$ cat src/rtl/regfile_param.sv
// regfile_param: parametrised 2-read/1-write register file.
// - Read ports are registered and hold their value when not enabled.
// - A one-entry-per-cycle clear sequencer zeroes the whole array while BUSY is high.
// - When ZERO_REG=1, entry 0 is hardwired to zero.
// Optional feature (macro REGFILE_BYPASS_EN): write-to-read forwarding, so a
// read of an entry being written or cleared on the same edge returns the new value.
module regfile_param #(
  parameter int WIDTH    = 32,
  parameter int AW       = 5,
  parameter bit ZERO_REG = 1'b1
) (
  input  logic             clk,
  input  logic             rst,
  input  logic             WE,
  input  logic [AW-1:0]    WA,
  input  logic [WIDTH-1:0] IN,
  input  logic             RE_A,
  input  logic [AW-1:0]    RA_A,
  input  logic             RE_B,
  input  logic [AW-1:0]    RA_B,
  input  logic             CLR,
  output logic [WIDTH-1:0] OutA,
  output logic [WIDTH-1:0] OutB,
  output logic             BUSY
);

  localparam int DEPTH = 2**AW;

  typedef enum logic {IDLE = 1'b0, CLEARING = 1'b1} state_t;

  state_t           state_q, state_d;
  logic [AW-1:0]    cnt_q, cnt_d;
  logic [WIDTH-1:0] mem_q [DEPTH];
  logic [WIDTH-1:0] mem_d [DEPTH];
  logic [WIDTH-1:0] out_a_q, out_a_d;
  logic [WIDTH-1:0] out_b_q, out_b_d;
  logic             wr_ok;
  logic             clr_act;

  // Writes are accepted only while idle; entry 0 is protected when hardwired.
  assign clr_act = (state_q == CLEARING);
  assign wr_ok   = WE && !clr_act && !(ZERO_REG && (WA == '0));

  // Clear sequencer: walk the counter across every entry once, then go idle.
  always_comb begin
    state_d = state_q;
    cnt_d   = cnt_q;
    case (state_q)
      IDLE: begin
        if (CLR) begin
          state_d = CLEARING;
          cnt_d   = '0;
        end
      end
      CLEARING: begin
        cnt_d = cnt_q + 1'b1;
        if (cnt_q == AW'(DEPTH - 1)) begin
          state_d = IDLE;
        end
      end
    endcase
  end

  // Next array contents: accepted write or the entry being cleared (never both).
  always_comb begin
    mem_d = mem_q;
    if (wr_ok) begin
      mem_d[WA] = IN;
    end
    if (clr_act) begin
      mem_d[cnt_q] = '0;
    end
  end

  // Read port A: load on enable, otherwise hold.
  always_comb begin
    out_a_d = out_a_q;
    if (RE_A) begin
      out_a_d = mem_q[RA_A];
`ifdef REGFILE_BYPASS_EN
      if (wr_ok && (WA == RA_A)) begin
        out_a_d = IN;
      end
      if (clr_act && (cnt_q == RA_A)) begin
        out_a_d = '0;
      end
`endif
      if (ZERO_REG && (RA_A == '0)) begin
        out_a_d = '0;
      end
    end
  end

  // Read port B: load on enable, otherwise hold.
  always_comb begin
    out_b_d = out_b_q;
    if (RE_B) begin
      out_b_d = mem_q[RA_B];
`ifdef REGFILE_BYPASS_EN
      if (wr_ok && (WA == RA_B)) begin
        out_b_d = IN;
      end
      if (clr_act && (cnt_q == RA_B)) begin
        out_b_d = '0;
      end
`endif
      if (ZERO_REG && (RA_B == '0)) begin
        out_b_d = '0;
      end
    end
  end

  // State, counter, array and read registers; reset zeroes everything at once.
  always_ff @(posedge clk or posedge rst) begin
    if (rst) begin
      state_q <= IDLE;
      cnt_q   <= '0;
      out_a_q <= '0;
      out_b_q <= '0;
      for (int i = 0; i < DEPTH; i++) begin
        mem_q[i] <= '0;
      end
    end else begin
      state_q <= state_d;
      cnt_q   <= cnt_d;
      out_a_q <= out_a_d;
      out_b_q <= out_b_d;
      mem_q   <= mem_d;
    end
  end

  assign OutA = out_a_q;
  assign OutB = out_b_q;
  assign BUSY = clr_act;

endmodule

$ cat config.mk
export PLATFORM = asap7
export DESIGN_NAME = regfile_param
export DESIGN_NICKNAME = d
export VERILOG_FILES = /design/src/rtl/regfile_param.sv
export SDC_FILE = /design/constraint.sdc
export NUM_CORES = 2
export LEC_CHECK = 0
export BUFFER_PORTS_ARGS = -buffer_cell BUFx2_ASAP7_75t_R
export CAP_MARGIN = 20
export CELL_PAD_IN_SITES_DETAIL_PLACEMENT = 2
export CELL_PAD_IN_SITES_GLOBAL_PLACEMENT = 2
export CORE_MARGIN = 2
export CORE_UTILIZATION = 44
export CORNER = TC
export CTS_CLUSTER_DIAMETER = 10
export DETAILED_ROUTE_END_ITERATION = 8
export GPL_TIMING_DRIVEN = 0
export PLACE_DENSITY_LB_ADDON = 0.3
export SLEW_MARGIN = 5
export SYNTH_ARGS = -nofsm -noshare
export SYNTH_HDL_FRONTEND = slang
export SYNTH_SLANG_ARGS = --single-unit
$ cat constraint.sdc
# times in ps, capacitances in fF
create_clock -name clk -period 4110 [get_ports clk]
set_clock_uncertainty 10 [all_clocks]
set_input_delay 205.5 -clock clk [delete_from_list [all_inputs] [get_ports clk]]
set_output_delay 205.5 -clock clk [all_outputs]
set_load 3 [all_outputs]
# Yosys cells after proc, flatten, opt, wreduce, memory -nomap -nowiden
# Cells that the tools add are included.
[classes]
add_sub_neg = 1
magnitude_cmp = 6
eq_ne = 2
mux = 20
bitwise = 7
reduce_logical = 9
[op_table]
columns = ["cell", "count"]
rows = [
  ["$mux W1024", 2],
  ["$and A1024 B1024 Y1024", 1],
  ["$bwmux W1024", 1],
  ["$not A1024 Y1024", 1],
  ["$bmux W32 S5", 2],
  ["$demux W32 S5", 2],
  ["$mux W32", 8],
  ["$ge A6 B6 Y1 const B", 4],
  ["$not A5 Y6", 4],
  ["$logic_not A5 Y1", 3],
  ["$lt A6 B1 Y1 const B", 2],
  ["$pmux W5 S2", 1],
  ["$add A5 B1 Y5 const B", 1],
  ["$eq A5 B5 Y1 const B", 1],
  ["$mux W5", 1],
  ["$logic_and A1 B1 Y1", 4],
  ["$logic_not A1 Y1", 2],
  ["$mux W1", 2],
  ["$ne A2 B2 Y1 const B", 1],
  ["$pmux W1 S2", 1],
  ["$not A1 Y1", 1],
]
[word_totals]
regBits = 1094
out_inout_bits = 65
word_cells = 81

# Depth between registers and ports, before layout
[logic_depth]
depth_word = 9
mapped_depth = 10

# Worst setup path after synthesis
# Ideal clock, no wire load.
[synth_path]
kind = "input to register"
from = "in RA_A[2]"
to = "reg out_a_q[24] (netlist: OutA[24])"
setup_ps = 8.4
arrival_time_ps = 434.2
required_ps = 4091.6
slack_ps = 3657.3
stages = 9
n_path_buf = 3
path_cell_list = "BUFx6f INVx3 AND2x2 BUFx2 BUFx2 OA211x2 OR5x1 AO21x1 AO22x2"
[synth_via]
elab_chain_cells = 5
elab_cells_between_ends = 6
cone_classes = "mux (4); bitwise (1); reduce/logical (1)"
[synth_rtl]
columns = ["element", "line", "source"]
rows = [
  ["start, declared", "18", "input logic [AW-1:0] RA_A,"],
  ["$not A5 Y6 (not written as such)", "79", "out_a_d = mem_q[RA_A];"],
  ["$bmux W32 S5", "79", ""],
  ["$mux W32 (not written as such) (2 in a row)", "79", ""],
  ["$mux W32 *", "88", "if (ZERO_REG && (RA_A == '0)) begin"],
  ["end signal, assigned", "126", "out_a_q <= out_a_d;"],
  ["end, declared", "35", "logic [WIDTH-1:0] out_a_q, out_a_d;"],
]
# Every way passes the cells marked *; elsewhere a longest branch is shown, timed or not. The select of a mux whose other input is x is not followed.
# A chain may end at the register's enable or synchronous reset.

# Worst setup path in the final report
[layout_path]
from = "in RA_B[2]"
to = "reg out_b_q[19] (netlist: OutB[19])"
[layout_via]
elab_chain_cells = 5
elab_cells_between_ends = 6
cone_classes = "mux (4); bitwise (1); reduce/logical (1)"
[layout_rtl]
columns = ["element", "line", "source"]
rows = [
  ["start, declared", "20", "input logic [AW-1:0] RA_B,"],
  ["$not A5 Y6 (not written as such)", "98", "out_b_d = mem_q[RA_B];"],
  ["$bmux W32 S5", "98", ""],
  ["$mux W32 (not written as such) (2 in a row)", "98", ""],
  ["$mux W32 *", "107", "if (ZERO_REG && (RA_B == '0)) begin"],
  ["end signal, assigned", "127", "out_b_q <= out_b_d;"],
  ["end, declared", "36", "logic [WIDTH-1:0] out_b_q, out_b_d;"],
]
# Marks and branches as above.

==> metrics.txt <==
Peak VDD IR between 0.5 and 0.6 mV; P_leak between 800 and 900 nW; Final Hold Fails 0; combinational share of power 0.314; fin crit period 529 ps; Sink Count 1094; share of the synthesized area in the top cell type 0.416; htree depth 3; Critical Path RT around 4200 ps; main area contributors after synthesis DFFASRHQNx1 (42%), OA211x2 (24%), NAND2x1 (14%), BUFx2 (5.4%), AO21x1 (4.9%); TritonCTS clock tree done; DR iter-0 viols roughly 3600; Tcrit/Tclk final 0.129; # port buffers between 100 and 150; vias 94900; cell area after synthesis between 900 and 1000 µm²; register area share after synthesis 0.416; slew margin rel. 0.524; Post-CTS Repair Setup Buffers 0; Crit Path Class in -> reg; Setup violations, final 0; nets between 8000 and 9000; Initial Utilization 0.444; Fin Setup TNS 0 ps; number of synthesized register bits around 1100; CTS buffer count 77; commonest non-fill, non-tap cell in the layout OA211x2; Root Buffer BUFx16f; Area Growth Syn to Fin 12.4%; most frequent cells in the layout OA211x2 (2012), NAND2x1 (1613), DFFASRHQNx1 (1094), TIEHIx1 (1094), BUFx2 (855); ANT nets after route 0; # diodes 0; vias in the first global route between 70000 and 80000; syn_area_per_cell approximately 0.14 µm²; clock buffer depth 3; first-pass GRT wire length 66.5 mm; yosys warns 1; clock slew seen by the registers of the worst setup and hold paths 17 ps; count of different cell masters after synthesis 29; Int Power approximately 0.6 mW; max cap viols 0; total gr overflow 0; Flop pwr share 0.328; DRC violation count after routing 0; WL final ~52 mm; Skew-Pair Late Insertion Delay 111 ps; Syn Inst Count 7352; total core area about 2200 µm²; Slew @ Worst Pin ~150 ps; drt pass-1 iters 8; crit end category flip-flop; DIE AREA ~2700 µm²; clock share of power 0.358; class of the worst hold path reg -> reg; drt via density slightly above 10; proportion of layout cells with a drive suffix above 1 0.383; Crit Path Max Fanout 10; Worst Setup Start Kind primary input; Switching Share 0.372; Power Density 861 nW/µm²; cts hold-fix bufs 0; Routed WL per cell roughly 5.7 µm; Yosys top cell by area DFFASRHQNx1; CTS resizes 0; row cnt around 180; Design Area, Final between 1000 and 1500 µm²; DP Wirelength between 40 and 50 mm; Fmax 1890 MHz; routability cong. between 0.7 and 0.8; RSZ-0062 raised after global routing no; Worst EP arrival approximately 610 ps; total track usage 0.223; post-place instance area about 1100 µm²; status finished clean; IO Pins around 120; Die H around 52 µm; largest net degree at the start of global routing 55; reg2reg setup slack ~3700 ps; Die Span X roughly 52 µm; NetSw 0.359 mW; max-slew violation count 0
==> worst max-delay path: stages <==
cell and delay (ps):
BUFx4f 23, INVx2 28, AND2x2 32, BUFx3 39, BUFx2 51, OA211x2 49, OR5x1 59, AO21x1 52
AO22x2 42
==> worst paths after layout <==
| check | cells past startpoint | startpoint | to |
|---|---|---|---|
| max reg2reg | 6 | BUSY | mem_q[456] |
| min in group asynchronous | 3 | rst | mem_q[949] |
| max in group asynchronous | 8 | rst | mem_q[430] |
| max | 9 | RA_B[2] | OutB[19] |
| min reg2reg | 1 | mem_q[993] | mem_q[993] |
| min | 1 | mem_q[993] | mem_q[993] |
==> synthesized netlist by cell type <==
master,instances
AND2x2,34
AND3x1,10
AND4x1,1
AND5x1,1
AO21x1,563
AO22x2,40
AO32x1,24
AOI211x1,1
AOI21x1,1
BUFx12f,17
BUFx2,738
BUFx3,56
BUFx4f,21
BUFx6f,9
DFFASRHQNx1,1094
INVx1,619
INVx2,4
INVx3,1
NAND2x1,1613
NOR2x1,73
OA211x2,2012
OA21x2,120
OAI21x1,3
OR2x2,15
OR3x1,25
OR4x1,163
OR5x1,92
TIEHIx1,1
XNOR2x2,1
==> flip-flops by register name, indices dropped and copies added (netlist names) <==
signal,count
cnt_q,5
OutB,32
BUSY,1
mem_q,1024
OutA,32
==> per-layer routing <==
metal / track usage / wire length, µm / vias to the layer above
M4: 0.120 / 9380 / 2032
M3: 0.432 / 23700 / 11400
M1: - / - / 27700
M5: 0.137 / 5290 / 140
M2: 0.415 / 13500 / 53600
M7: 0.00118 / 43 / -
M6: 0.000893 / 127 / 16
==> power groups by stage <==
stage / Clock, mW / Combinational, mW / Sequential, mW
2_1_floorplan: 0 / 0.217 / 0.316
3_3_place_gp: 0 / 0.280 / 0.325
3_5_place_dp: 0 / 0.289 / 0.321
4_1_cts: 0.341 / 0.291 / 0.316
5_1_grt: 0.352 / 0.304 / 0.318
6_report: 0.346 / 0.303 / 0.317
==> through the flow <==
| step | hold slack [ps] | total power [mW] | cells | setup slack, ps | util |
|---|---|---|---|---|---|
| 6_report | 49.8 | 0.965 | 9156 | 3581 | 0.499 |
| 4_1_cts | 49.6 | 0.948 | 9156 | 3576 | 0.499 |
| 2_1_floorplan | 47.0 | 0.533 | 8445 | 819 | - |
| 5_1_grt | 50.8 | 0.974 | 9156 | 3587 | 0.499 |
| 3_3_place_gp | 48.9 | 0.605 | 8992 | -339 | 0.475 |
| 3_5_place_dp | 49.5 | 0.609 | 9016 | 3500 | 0.479 |
==> layout make-up <==
cell class	count	area [µm²]
fillers	14700	1120
plain buffers	841	66.9
inverters	624	27.4
well taps	438	12.8
tie cells	1094	47.9
flip-flops and latches	1094	415
clock inverters	41	8.88
clock buffers	99	36.0
repair buffers	133	18.3
multi-input cells	4792	488
==> cells by family after synthesis <==
family                 count (synthesis)  synth area share
XOR/XNOR                               1          0.000161
AND/OR/NAND/NOR                     2027             0.183
other                                  1         0.0000439
AO/OA/AOI/OAI                       2764             0.306
flip-flops                          1094             0.416
buffers and inverters               1465            0.0946
Power figures use the tool's default switching activity.
